[src/rtl/addsub16_arb_if.sv]
// Request/grant and counter-control bundle for addsub16_arb.
// master: requesters plus counter; slave: the arbiter.
interface addsub16_arb_if;
   logic        REQ0;
   logic        REQ1;
   logic        DIR0;
   logic        DIR1;
   logic [7:0]  STEPS0;
   logic [7:0]  STEPS1;
   logic        ACK0;
   logic        ACK1;
   logic        DONE0;
   logic        DONE1;
   logic [7:0]  DONE_STEPS;
   logic        SAT;
   logic        BUSY;
   logic        CNT_EN;
   logic        CNT_SET;
   logic [15:0] CNT_Q;

   modport master (
      output REQ0, REQ1, DIR0, DIR1,
      output STEPS0, STEPS1, CNT_Q,
      input  ACK0, ACK1, DONE0, DONE1,
      input  DONE_STEPS, SAT, BUSY,
      input  CNT_EN, CNT_SET
   );

   modport slave (
      input  REQ0, REQ1, DIR0, DIR1,
      input  STEPS0, STEPS1, CNT_Q,
      output ACK0, ACK1, DONE0, DONE1,
      output DONE_STEPS, SAT, BUSY,
      output CNT_EN, CNT_SET
   );
endinterface

[src/rtl/addsub16_arb.sv]
// Round-robin two-requester burst controller for a 16-bit up/down counter.
// Ports: CLK, RST (async active-low), bus (slave side of addsub16_arb_if).
module addsub16_arb (
   input  logic          CLK,
   input  logic          RST,
   addsub16_arb_if.slave bus
);

   typedef enum logic [1:0] {
      S_IDLE = 2'd0,
      S_RUN  = 2'd1,
      S_DONE = 2'd2
   } state_t;

   state_t      r_state;
   state_t      w_next;

   logic        r_dir;
   logic        r_owner;
   logic        r_last;
   logic        r_ack0;
   logic        r_ack1;
   logic        r_sat;
   logic [7:0]  r_rem;
   logic [7:0]  r_cnt;
   logic [7:0]  r_done_steps;

   logic        w_req_any;
   logic        w_win;
   logic        w_lim;
   logic        w_rem_z;
   logic        w_step;

   assign w_req_any = bus.REQ0 | bus.REQ1;
   // On a tie the requester not granted last wins
   assign w_win     = (bus.REQ0 & bus.REQ1) ? ~r_last : bus.REQ1;

   // Limit in the current direction, checked on the post-step value
   assign w_lim     = r_dir ? (bus.CNT_Q == 16'hFFFF)
                            : (bus.CNT_Q == 16'h0000);
   assign w_rem_z   = (r_rem == 8'd0);
   assign w_step    = (r_state == S_RUN) & ~w_rem_z & ~w_lim;

   assign bus.ACK0       = r_ack0;
   assign bus.ACK1       = r_ack1;
   assign bus.DONE_STEPS = r_done_steps;
   assign bus.SAT        = r_sat;

   always_ff @(posedge CLK or negedge RST) begin
      if (!RST) r_state <= S_IDLE;
      else      r_state <= w_next;
   end

   always_comb begin
      w_next = r_state;
      unique case (r_state)
         S_IDLE:  if (w_req_any) w_next = S_RUN;
         S_RUN:   if (!w_step)   w_next = S_DONE;
         S_DONE:  w_next = S_IDLE;
         default: w_next = S_IDLE;
      endcase
   end

   always_comb begin
      bus.CNT_EN  = 1'b0;
      bus.CNT_SET = 1'b0;
      bus.BUSY    = 1'b0;
      bus.DONE0   = 1'b0;
      bus.DONE1   = 1'b0;
      unique case (r_state)
         S_RUN: begin
            bus.CNT_EN  = w_step;
            bus.CNT_SET = r_dir;
            bus.BUSY    = 1'b1;
         end
         S_DONE: begin
            bus.BUSY    = 1'b1;
            bus.DONE0   = ~r_owner;
            bus.DONE1   = r_owner;
         end
         default: ;
      endcase
   end

   always_ff @(posedge CLK or negedge RST) begin
      if (!RST) begin
         r_dir        <= 1'b0;
         r_owner      <= 1'b0;
         r_last       <= 1'b1;
         r_ack0       <= 1'b0;
         r_ack1       <= 1'b0;
         r_sat        <= 1'b0;
         r_rem        <= 8'd0;
         r_cnt        <= 8'd0;
         r_done_steps <= 8'd0;
      end else begin
         r_ack0 <= 1'b0;
         r_ack1 <= 1'b0;
         unique case (r_state)
            S_IDLE: begin
               if (w_req_any) begin
                  r_owner <= w_win;
                  r_last  <= w_win;
                  r_dir   <= w_win ? bus.DIR1 : bus.DIR0;
                  r_rem   <= w_win ? bus.STEPS1 : bus.STEPS0;
                  r_cnt   <= 8'd0;
                  r_ack0  <= ~w_win;
                  r_ack1  <= w_win;
               end
            end
            S_RUN: begin
               if (w_step) begin
                  r_rem <= r_rem - 8'd1;
                  r_cnt <= r_cnt + 8'd1;
               end else begin
                  // Ending with steps left means a limit stopped us
                  r_done_steps <= r_cnt;
                  r_sat        <= ~w_rem_z;
               end
            end
            default: ;
         endcase
      end
   end

endmodule

[src/flat_wrapper.sv]
// flat-port wrapper written by rule: the top's interface ports become plain ports
module addsub16_arb_flat 
  (CLK, RST, bus_REQ0, bus_REQ1, bus_DIR0, bus_DIR1, bus_STEPS0, bus_STEPS1, bus_CNT_Q, bus_ACK0, bus_ACK1, bus_DONE0, bus_DONE1, bus_DONE_STEPS, bus_SAT, bus_BUSY, bus_CNT_EN, bus_CNT_SET);
  addsub16_arb_if bus_i ();
  input  logic CLK;
  input  logic RST;
  input wire logic [$bits(bus_i.REQ0)-1:0] bus_REQ0;
  input wire logic [$bits(bus_i.REQ1)-1:0] bus_REQ1;
  input wire logic [$bits(bus_i.DIR0)-1:0] bus_DIR0;
  input wire logic [$bits(bus_i.DIR1)-1:0] bus_DIR1;
  input wire logic [$bits(bus_i.STEPS0)-1:0] bus_STEPS0;
  input wire logic [$bits(bus_i.STEPS1)-1:0] bus_STEPS1;
  input wire logic [$bits(bus_i.CNT_Q)-1:0] bus_CNT_Q;
  output wire logic [$bits(bus_i.ACK0)-1:0] bus_ACK0;
  output wire logic [$bits(bus_i.ACK1)-1:0] bus_ACK1;
  output wire logic [$bits(bus_i.DONE0)-1:0] bus_DONE0;
  output wire logic [$bits(bus_i.DONE1)-1:0] bus_DONE1;
  output wire logic [$bits(bus_i.DONE_STEPS)-1:0] bus_DONE_STEPS;
  output wire logic [$bits(bus_i.SAT)-1:0] bus_SAT;
  output wire logic [$bits(bus_i.BUSY)-1:0] bus_BUSY;
  output wire logic [$bits(bus_i.CNT_EN)-1:0] bus_CNT_EN;
  output wire logic [$bits(bus_i.CNT_SET)-1:0] bus_CNT_SET;
  assign bus_i.REQ0 = bus_REQ0;
  assign bus_i.REQ1 = bus_REQ1;
  assign bus_i.DIR0 = bus_DIR0;
  assign bus_i.DIR1 = bus_DIR1;
  assign bus_i.STEPS0 = bus_STEPS0;
  assign bus_i.STEPS1 = bus_STEPS1;
  assign bus_i.CNT_Q = bus_CNT_Q;
  assign bus_ACK0 = bus_i.ACK0;
  assign bus_ACK1 = bus_i.ACK1;
  assign bus_DONE0 = bus_i.DONE0;
  assign bus_DONE1 = bus_i.DONE1;
  assign bus_DONE_STEPS = bus_i.DONE_STEPS;
  assign bus_SAT = bus_i.SAT;
  assign bus_BUSY = bus_i.BUSY;
  assign bus_CNT_EN = bus_i.CNT_EN;
  assign bus_CNT_SET = bus_i.CNT_SET;
  addsub16_arb u_core (.CLK(CLK), .RST(RST), .bus(bus_i));
endmodule
[config.mk]
export PLATFORM = ihp-sg13g2
export DESIGN_NAME = addsub16_arb_flat
export DESIGN_NICKNAME = d
export VERILOG_FILES = /design/src/rtl/addsub16_arb_if.sv /design/src/rtl/addsub16_arb.sv /design/src/flat_wrapper.sv
export SDC_FILE = /design/constraint.sdc
export NUM_CORES = 1
export LEC_CHECK = 0
export BUFFER_PORTS_ARGS = -buffer_cell sg13g2_buf_2
export CAP_MARGIN = 30
export CORE_MARGIN = 17
export CORE_UTILIZATION = 40
export DETAILED_ROUTE_END_ITERATION = 16
export GPL_ROUTABILITY_DRIVEN = 0
export PLACE_DENSITY = 0.74
export SYNTH_ARGS = -nofsm -noshare
export SYNTH_HDL_FRONTEND = slang
export SYNTH_SLANG_ARGS = --single-unit
[constraint.sdc]
create_clock -name CLK -period 3.9 [get_ports CLK]
set_input_delay 0.975 -clock CLK [delete_from_list [all_inputs] [get_ports CLK]]
set_output_delay 0.975 -clock CLK [all_outputs]
set_load 0.1 [all_outputs]
* Word-level counts from Yosys, hierarchy flattened *
Index checks and enable logic that the tools add are counted.
Widths: inputs -> output; s select.

operators by class
  add/subtract/negate cells = 2
  equality and inequality tests = 6
  mux-type cells = 22
  bitwise gates (word level) = 10
  reductions and logical operators = 9

operators by type and width
  cell                  count
  $mux 8                5
  $pmux 8 s2            2
  $eq 16x16->1 const B  1
  $logic_not 16->1      1
  $mux 1                12
  $add 8x1->8 const B   1
  $logic_not 8->1       1
  $sub 8x1->8 const B   1
  $not 1->1             6
  $reduce_and 2->1      3
  $mux 2                2
  $ne 2x1->1 const B    2
  $pmux 2 s2            1
  $and 1x1->1           3
  $reduce_and 3->1      1
  $eq 2x1->1 const B    1
  $eq 2x2->1 const B    1
  $logic_not 2->1       1
  $ne 2x2->1 const B    1
  $reduce_bool 2->1     1
  $reduce_or 2->1       1
  $or 1x1->1            1

storage, ports and cells
  flip-flop bits (word level) = 32
  input bits = 38
  output and inout port bits = 16
  word-level logic and storage cells = 59

* Logic depth before layout (Yosys ltp) *
Gate-level depths: netlist of the first run.

  word-level depth = 6
  gate-level depth with buffers = 8
  gate-level depth less buffers = 6

* Worst setup path after synthesis of the first run *
OpenSTA, ideal clock, no wires.

  path type = input port to output port
  start = input bus_CNT_Q[11]
  end = output bus_CNT_EN
  arrival = 1.806 ns
  required time = 2.925 ns
  path slack = 1.119 ns
  stages = 6
  buffers on the path = 1
  cells stage by stage = or4_1 > nor3_1 > a221oi_1 > buf_4 > nand2_1 > inv_1

between the ends
  cells in the longest elaborated chain, start to end = 5

RTL lines
  element                                                  line                                    RTL
  from (decl)                                              flat_wrapper.sv:13                      input wire logic [$bits(bus_i.CNT_Q)-1:0] bus_CNT_Q;
  $eq 16x16->1 / $logic_not 16->1 (equally long branches)  addsub16_arb.sv:39, addsub16_arb.sv:40
  $mux 1 (*)                                               addsub16_arb.sv:39                      assign w_lim = r_dir ? (bus.CNT_Q == 16'hFFFF)
  $not 1->1 (*)                                            addsub16_arb.sv:42                      assign w_step = (r_state == S_RUN) & ~w_rem_z & ~w_lim;
  $and 1x1->1 (*)                                          addsub16_arb.sv:42
  $mux 1 (*)                                               addsub16_arb.sv:70                      unique case (r_state)
  to (decl)                                                flat_wrapper.sv:21                      output wire logic [$bits(bus_i.CNT_EN)-1:0] bus_CNT_EN;

Mark *: on every way between the ends. The rest lies on a longest branch, timed or not.

* Worst setup path in the final report of the first run *
Same ends and word-level chain as after synthesis.

==> flow_metrics.py, run 1 <==
metrics = {
    "outcome": {
        "status": "finished clean",
    },
    "clock_tree": {
        "cts_resized": 0,
        "hold_buffers": 0,
        "clk_pin_slew_worst_paths_ns": 0.04,
        "post-cts-setup-buffers": 0,
        "cts_tree": "built",
        "cts_max_level": 3,
        "clk_latency_ns": 0.22,
        "numClockSinks": 32,
        "cts_buffer_depth": 2,
        "numCtsBuffers": 9,
        "root_buffer": "buf_4",
    },
    "finish": {
        "multi_input_area_mm2": 0.00165,
        "register_area_mm2": 0.00157,
        "layout.nets": 308,
        "n_antenna_cell": 0,
        "area_growth_pct": 16.4,
        "drive_gt1_share_pct": 25.0,
        "layout_common_cells": "53 x buf_2, 32 x dfrbpq_1, 19 x a21o_1",
        "final_common_cell": "buf_2",
        "num-fill-cells": 469,
        "final_util_pct": 49.8,
    },
    "yosys": {
        "synth_largest_area_cell": "dfrbpq_1",
        "synth-seq-cells": 32,
        "ys_seq_area_share_pct": 45.7,
        "ys.flop_type": "dfrbpq_1",
        "ys_warn_count": 1,
        "syn_inst": 204,
        "syn_area_mm2": 0.00343,
        "yosysTopAreaCellShare_pct": 45.7,
        "avgSynthCellArea_um2": 16.8,
        "synth_cell_types": 31,
        "yosys-top-cells-area": "dfrbpq_1 46%, mux2_1 9.5%, a21o_1 7.0%, nor2_1 3.6%, a221oi_1 3.4%",
        "syn-num-nets": 242,
    },
    "worst_setup_path": {
        "startpoint": "bus_CNT_Q[11]",
        "worstSetupPathType": "in -> out",
        "r2r_start": "u_core.r_rem[0]",
        "startpoint_type": "input pin",
        "worst_ep_arrival_time_ns": 1.81,
        "crit_path_max_fanout": 2,
        "setup.worst_path.end_class": "output pin",
        "cp.required_ns": 2.92,
    },
    "power": {
        "switching_power_mw": 0.469,
        "p_comb_share_pct": 38.3,
        "p_seq_share_pct": 50.2,
        "power_mw": 1.36,
        "power.leakage_nw": 271,
        "p_per_area_mw_per_mm2": 342,
        "intPower_mw": 0.895,
        "pwr-share-clk_pct": 11.4,
        "sw_frac_of_total_pct": 34.4,
        "ir_worst_vdd_mv": 2.19,
    },
    "timing": {
        "setup_slack_ns": 1.11,
        "hold_viol_final": 0,
        "fin_crit_sh_pct": 71.5,
        "tightest_slew_ns": 0.381,
        "tns_ns": 0,
        "skew_ns": 0.00363,
        "fmax_ghz": 0.359,
        "drv_slew": 0,
        "fin_crit_ns": 2.79,
        "setup_viol": 0,
        "relSlewSlack_pct": 84.8,
        "rsz0062_at_grt": "no",
        "drv_fanout": 0,
    },
    "drt": {
        "vias_per_cell": 5.97,
        "drt_iter0_markers": 79,
        "final_antenna_net_count": 0,
        "first_pass_iters": 4,
        "routed_wl_um": 6390,
        "num_vias": 1599,
        "drcViolationCount": 0,
        "wire_per_inst_um": 23.9,
    },
    "grt": {
        "grt_pass1_wl_um": 10300,
        "first_global_vias": 1711,
        "grt_usage_pct": 5.77,
        "grt_max_degree": 9,
        "grt_overflow_total": 0,
        "antenna_found_initial": 0,
    },
    "floorplan": {
        "rows": 23,
        "taps": 0,
        "start_util_pct": 42.8,
        "dieArea_mm2": 0.0160,
        "coreArea_mm2": 0.00801,
        "io_pins": 54,
        "die_h_um": 127,
        "die_w_um": 127,
    },
    "run": {
        "cap_violations": 0,
    },
    "placement": {
        "numPortBuffers": 53,
        "pre_cts_slack_ns": 1.11,
        "hpwl_um": 5030,
    },
    "hold_path": {
        "hold_class": "reg -> reg",
        "min_from": "u_core.bus.SAT",
    },
}
[per-stage QoR]
stage	cell area [um^2]	std cells	hold slack (ns)
global route	3990	268	0.322
floorplan	3430	204	0.278
finish	3990	268	0.287
detailed placement	3860	259	0.279
global placement	3860	259	0.285
CTS	3990	268	0.296
[final timing paths]
path | slack, ns | depth (start not counted) | to
max in group asynchronous | 2.43 | 3 | u_core.r_rem[5]
min reg2reg | 0.29 | 2 | u_core.bus.SAT
min | 0.29 | 2 | u_core.bus.SAT
max reg2reg | 2.10 | 7 | u_core.bus.DONE_STEPS[7]
max | 1.11 | 7 | bus_CNT_EN
min in group asynchronous | 0.95 | 1 | u_core.bus.DONE_STEPS[2]
[power groups by stage]
stage	clock, mW	sequential (mW)	combinational (mW)
finish	0.156	0.685	0.523
global route	0.171	0.699	0.570
CTS	0.160	0.685	0.527
detailed placement	0	0.689	0.524
global placement	0	0.687	0.520
floorplan	0	0.792	0.311
[worst max-delay path: stages]
cell and delay, ns:
buf_2 0.06, or4_1 0.20, nor3_1 0.12, a221oi_1 0.13, nand2_1 0.08, inv_1 0.05, buf_2 0.20
[area by class of cell]
| cell class | count | share of cell area, % |
|---|---|---|
| Clock buffer | 9 | 3.27 |
| Inverter | 12 | 1.68 |
| Multi-Input combinational cell | 148 | 41.2 |
| Sequential cell | 32 | 39.3 |
| Timing Repair Buffer | 67 | 14.6 |
[layer usage]
layer	part of all wire (%)	vias to the layer above	GRT usage, %	routed length, um
Metal4	0.83	0	0	53
Metal5	0	-	0	0
Metal1	-	886	-	-
Metal2	51	698	14.1	3270
Metal3	48	15	9.47	3070
[sequential cells by signal, indices dropped and copies added, names as in the netlist]
name,flops
u_core.r_rem,8
u_core.bus.ACK1,1
u_core.bus.DONE_STEPS,8
u_core.r_last,1
u_core.bus.ACK0,1
u_core.r_dir,1
u_core.r_owner,1
u_core.bus.SAT,1
u_core.r_state,2
u_core.r_cnt,8
[cell usage after synthesis, drive strengths merged (7+ instances only)]
master,n
a221oi,8
and2,10
a21oi,10
buf,12
nor2,18
a21o,19
nor4,7
inv,12
mux2,18
dfrbpq,32
nand2,14
[kinds of logic (layout without fill, tap and decap cells)]
family          Yosys count  count (layout)  share of synthesized area, %
simple gates             83              83                          22.4
compound gates           47              47                          16.1
flops                    32              32                          45.7
buf+inv                  24              88                          6.35
mux                      18              18                          9.52
(Power assumes the default switching activity.)
==> run 2, diff against run 1 <==
--- a/config.mk
+++ b/config.mk
@@ -11,7 +11,7 @@
 export CORE_UTILIZATION = 40
 export DETAILED_ROUTE_END_ITERATION = 16
 export GPL_ROUTABILITY_DRIVEN = 0
-export PLACE_DENSITY = 0.74
+export PLACE_DENSITY = 0.77
 export SYNTH_ARGS = -nofsm -noshare
 export SYNTH_HDL_FRONTEND = slang
 export SYNTH_SLANG_ARGS = --single-unit
==> constraint.sdc (replaced) <==
create_clock -name CLK -period 2.5 [get_ports CLK]
set_input_delay 0.625 -clock CLK [delete_from_list [all_inputs] [get_ports CLK]]
set_output_delay 0.625 -clock CLK [all_outputs]
set_load 0.1 [all_outputs]
==> run 2 against run 1 <==
Routed wire length is 4.4% higher. Combinational power grew 58%. Critical path depth unchanged. Die area unchanged.
==> flow_metrics.py, run 2 (synthesis gave the netlist of run 1 again) <==
metrics = {
    "floorplan": {
        "die_w_um": 127,
        "start_util_pct": 42.8,
        "io_pins": 54,
        "dieArea_mm2": 0.0160,
        "taps": 0,
        "rows": 23,
        "die_h_um": 127,
        "coreArea_mm2": 0.00801,
    },
    "finish": {
        "area_growth_pct": 16.8,
        "layout_common_cells": "53 x buf_2, 32 x dfrbpq_1, 19 x a21o_1",
        "layout.nets": 310,
        "final_common_cell": "buf_2",
        "num-fill-cells": 476,
        "drive_gt1_share_pct": 24.8,
        "multi_input_area_mm2": 0.00165,
        "register_area_mm2": 0.00157,
        "n_antenna_cell": 0,
    },
    "power": {
        "power.leakage_nw": 271,
        "ir_worst_vdd_mv": 3.65,
        "power_mw": 2.14,
        "p_per_area_mw_per_mm2": 534,
    },
    "clock_tree": {
        "post-cts-setup-buffers": 0,
        "cts_tree": "built",
        "clk_pin_slew_worst_paths_ns": 0.04,
        "cts_resized": 0,
        "cts_buffer_depth": 2,
        "cts_max_level": 3,
        "clk_latency_ns": 0.22,
        "root_buffer": "buf_4",
        "numCtsBuffers": 9,
        "hold_buffers": 0,
        "numClockSinks": 32,
    },
    "timing": {
        "hold_viol_final": 0,
        "rsz0062_at_grt": "no",
        "relSlewSlack_pct": 86.8,
        "setup_viol": 0,
        "holdWs_ns": 0.311,
        "fmax_ghz": 0.465,
        "tns_ns": 0,
        "fin_crit_ns": 2.15,
        "tightest_slew_ns": 0.331,
        "fin_crit_sh_pct": 86.0,
        "skew_ns": 0.00527,
        "drv_fanout": 0,
        "drv_slew": 0,
    },
    "drt": {
        "drt_iter0_markers": 80,
        "first_pass_iters": 4,
        "wire_per_inst_um": 24.7,
        "routed_wl_um": 6670,
        "vias_per_cell": 6.24,
        "num_vias": 1686,
        "drcViolationCount": 0,
        "final_antenna_net_count": 0,
    },
    "worst_setup_path": {
        "worstSetupPathType": "in -> out",
        "r2r_slack_ns": 0.96,
        "r2r_start": "u_core.r_rem[0]",
        "crit_path_max_fanout": 3,
        "cp.required_ns": 1.88,
        "startpoint_type": "input pin",
        "worst_ep_arrival_time_ns": 1.53,
        "setup.worst_path.end_class": "output pin",
        "r2r-end": "u_core.r_cnt[4]",
        "r2r_cells": 7,
    },
    "placement": {
        "numPortBuffers": 53,
        "hpwl_um": 5210,
    },
    "grt": {
        "grt_pass1_wl_um": 10700,
        "first_global_vias": 1755,
        "grt_max_degree": 9,
        "grt_overflow_total": 0,
        "antenna_found_initial": 0,
        "grt_usage_pct": 6.00,
    },
    "hold_path": {
        "whs_endpoint": "u_core.bus.SAT",
        "min_from": "u_core.bus.SAT",
        "hold_depth": 2,
        "hold_class": "reg -> reg",
    },
    "run": {
        "cap_violations": 0,
    },
    "outcome": {
        "status": "finished clean",
    },
}
-- run 2: changes by cell type in the layout (fill, tap and decap cells not counted), sizes merged --
cell	before	now
buf	76	78
-- run 2: worst max-delay path by stage --
stage	startpoint	endpoint	slack [ns]	depth (start not counted)
2_1_floorplan	bus_CNT_Q[11]	bus_CNT_EN	0.42	6
3_3_place_gp	bus_CNT_Q[11]	bus_CNT_EN	0.39	7
3_5_place_dp	bus_CNT_Q[11]	bus_CNT_EN	0.37	7
4_1_cts	bus_CNT_Q[11]	bus_CNT_EN	0.37	7
5_1_grt	bus_CNT_Q[3]	bus_CNT_EN	0.24	7
6_report	bus_CNT_Q[11]	bus_CNT_EN	0.35	7
-- run 2: through the flow --
| stage | cells | cell area, um^2 | setup slack [ns] | util, % |
|---|---|---|---|---|
| after floorplan | 204 | 3430 | 0.419 | - |
| after global placement | 261 | 3880 | 0.388 | 48.4 |
| after detailed placement | 261 | 3880 | 0.370 | 48.4 |
| after CTS | 270 | 4010 | 0.366 | 50.0 |
| after global routing | 270 | 4010 | 0.241 | 50.0 |
| final | 270 | 4010 | 0.349 | 50.0 |
-- run 2: power by group --
group | switching (mW) | internal, mW | total (mW)
registers | 0.0980 | 0.973 | 1.07
logic | 0.534 | 0.293 | 0.827
clock network | 0.112 | 0.131 | 0.243
total | 0.744 | 1.40 | 2.14
-- run 2: critical path: stages --
cell,delay [ns]
buf_2,0.06
or4_1,0.20
nor3_1,0.12
a221oi_1,0.17
nand2_1,0.09
inv_1,0.06
buf_2,0.20
-- run 2: final cells by class --
cell class	instances	area share, %
multi-input cells	148	41.1
flip-flops and latches	32	39.1
repair buffers	69	14.9
clock buffers	9	3.26
inverters	12	1.67
-- run 2: metal layers --
metal	vias to the layer above	routed length, um	GRT usage, %
Metal1	886	-	-
Metal2	766	3390	15.1
Metal3	32	3120	9.49
Metal4	2	148	0
Metal5	-	10	0
==> run 3, diff against run 2 <==
--- a/config.mk
+++ b/config.mk
@@ -7,6 +7,7 @@
 export LEC_CHECK = 0
 export BUFFER_PORTS_ARGS = -buffer_cell sg13g2_buf_2
 export CAP_MARGIN = 30
+export CORE_ASPECT_RATIO = 1.25
 export CORE_MARGIN = 17
 export CORE_UTILIZATION = 40
 export DETAILED_ROUTE_END_ITERATION = 16
==> run 3 against run 2 <==
Clock skew decreased by 0.0020 ns. Highest routed layer unchanged. Combinational power about the same. Largest power group unchanged. Critical endpoint unchanged. Sequential power barely moved.
==> flow_metrics.py, run 3 (synthesis gave the netlist of run 1 again) <==
metrics = {
    "clock_tree": {
        "cts_resized": 0,
        "hold_buffers": 0,
        "cts_max_level": 3,
        "numCtsBuffers": 9,
        "post-cts-setup-buffers": 0,
        "clk_latency_ns": 0.23,
        "numClockSinks": 32,
        "cts_buffer_depth": 2,
        "clk_pin_slew_worst_paths_ns": 0.04,
        "cts_tree": "built",
        "root_buffer": "buf_4",
    },
    "timing": {
        "tns_ns": 0,
        "hold_viol_final": 0,
        "fin_crit_sh_pct": 83.6,
        "skew_ns": 0.00324,
        "setup_viol": 0,
        "tightest_slew_ns": 0.284,
        "drv_fanout": 0,
        "rsz0062_at_grt": "no",
        "fmax_ghz": 0.479,
        "setup_slack_ns": 0.411,
        "drv_slew": 0,
        "holdWs_ns": 0.303,
        "relSlewSlack_pct": 88.7,
        "fin_crit_ns": 2.09,
    },
    "worst_setup_path": {
        "cpPeakStageDelay_ns": 0.20,
        "cp_common_cell": "buf_2",
        "crit_path_max_fanout": 2,
        "startpoint_type": "input pin",
        "cpLargestDelayFamily": "simple AND/OR/NAND/NOR gates",
        "worstSetupPathType": "in -> out",
        "setup.worst_path.end_class": "output pin",
        "slowest_stage": "or4_1",
        "worst_ep_arrival_time_ns": 1.46,
        "cp.required_ns": 1.88,
        "path_cells": "buf_2, or4_1, nor3_1, a221oi_1, nand2_1, inv_1, buf_2",
        "critical_path_buf_inv_count": 3,
        "r2r_slack_ns": 0.94,
    },
    "floorplan": {
        "taps": 0,
        "rows": 26,
        "die_h_um": 138,
        "io_pins": 54,
        "die_w_um": 117,
        "dieArea_mm2": 0.0161,
        "start_util_pct": 42.5,
        "coreArea_mm2": 0.00807,
    },
    "power": {
        "power.leakage_nw": 268,
        "p_per_area_mw_per_mm2": 536,
        "power_mw": 2.15,
        "ir_worst_vdd_mv": 4.45,
    },
    "drt": {
        "first_pass_iters": 5,
        "routed_wl_um": 6870,
        "drt_iter0_markers": 118,
        "num_vias": 1670,
        "vias_per_cell": 6.19,
        "drcViolationCount": 0,
        "dr_wl_metal4_um": 275,
        "wire_per_inst_um": 25.5,
        "wl_metal2_um": 4020,
        "wl_metal3_um": 2570,
        "final_antenna_net_count": 0,
    },
    "finish": {
        "final_util_pct": 49.7,
        "area_growth_pct": 16.8,
        "drive_gt1_share_pct": 24.8,
        "n_antenna_cell": 0,
        "final_cell_area_mm2": 0.00401,
        "num-fill-cells": 498,
        "layout.nets": 310,
        "layout_common_cells": "53 x buf_2, 32 x dfrbpq_1, 19 x a21o_1",
        "fin_cells": 270,
        "final_common_cell": "buf_2",
    },
    "grt": {
        "grt_pass1_wl_um": 10700,
        "antenna_found_initial": 0,
        "grt_max_degree": 9,
        "grt_usage_pct": 6.04,
        "grt_overflow_total": 0,
        "first_global_vias": 1659,
    },
    "placement": {
        "hpwl_um": 5460,
        "dpl_cell_area_mm2": 0.00388,
        "place_inst": 261,
        "numPortBuffers": 53,
        "pre_cts_slack_ns": 0.412,
    },
    "outcome": {
        "status": "finished clean",
    },
    "hold_path": {
        "hold_class": "reg -> reg",
    },
    "run": {
        "cap_violations": 0,
    },
}
## run 3: layout make-up
type	instances	area, um^2	area share [%]
Multi-Input combinational cell	148	1650	41.1
Sequential cell	32	1570	39.1
Timing Repair Buffer	69	597	14.9
Clock buffer	9	131	3.26
Inverter	12	67.1	1.67
## run 3: worst min-delay path: cells and delay by family, from the launching register on
family	cells	cell delay, ns
AO/OA/AOI/OAI	1	0.05
flip-flops	1	0.19
buffers and inverters	1	0.03
## run 3: power by group
part,internal (mW),switching [mW]
Clock,0.131,0.117
Sequential,0.973,0.100
Combinational,0.295,0.531
## run 3: final timing paths
kind / startpoint / to / cells past startpoint
max: bus_CNT_Q[11] / bus_CNT_EN / 7
min: u_core.bus.SAT / u_core.bus.SAT / 2
max reg2reg: u_core.r_rem[0] / u_core.bus.DONE_STEPS[4] / 7
min reg2reg: u_core.bus.SAT / u_core.bus.SAT / 2
max in group asynchronous: RST / u_core.r_rem[0] / 3
min in group asynchronous: RST / u_core.r_cnt[2] / 1
## run 3: per-layer routing
metal	track usage (%)	part of all wire (%)
Metal2	17.4	58
Metal4	0.262	4.0
Metal5	0	0.087
Metal3	7.75	37
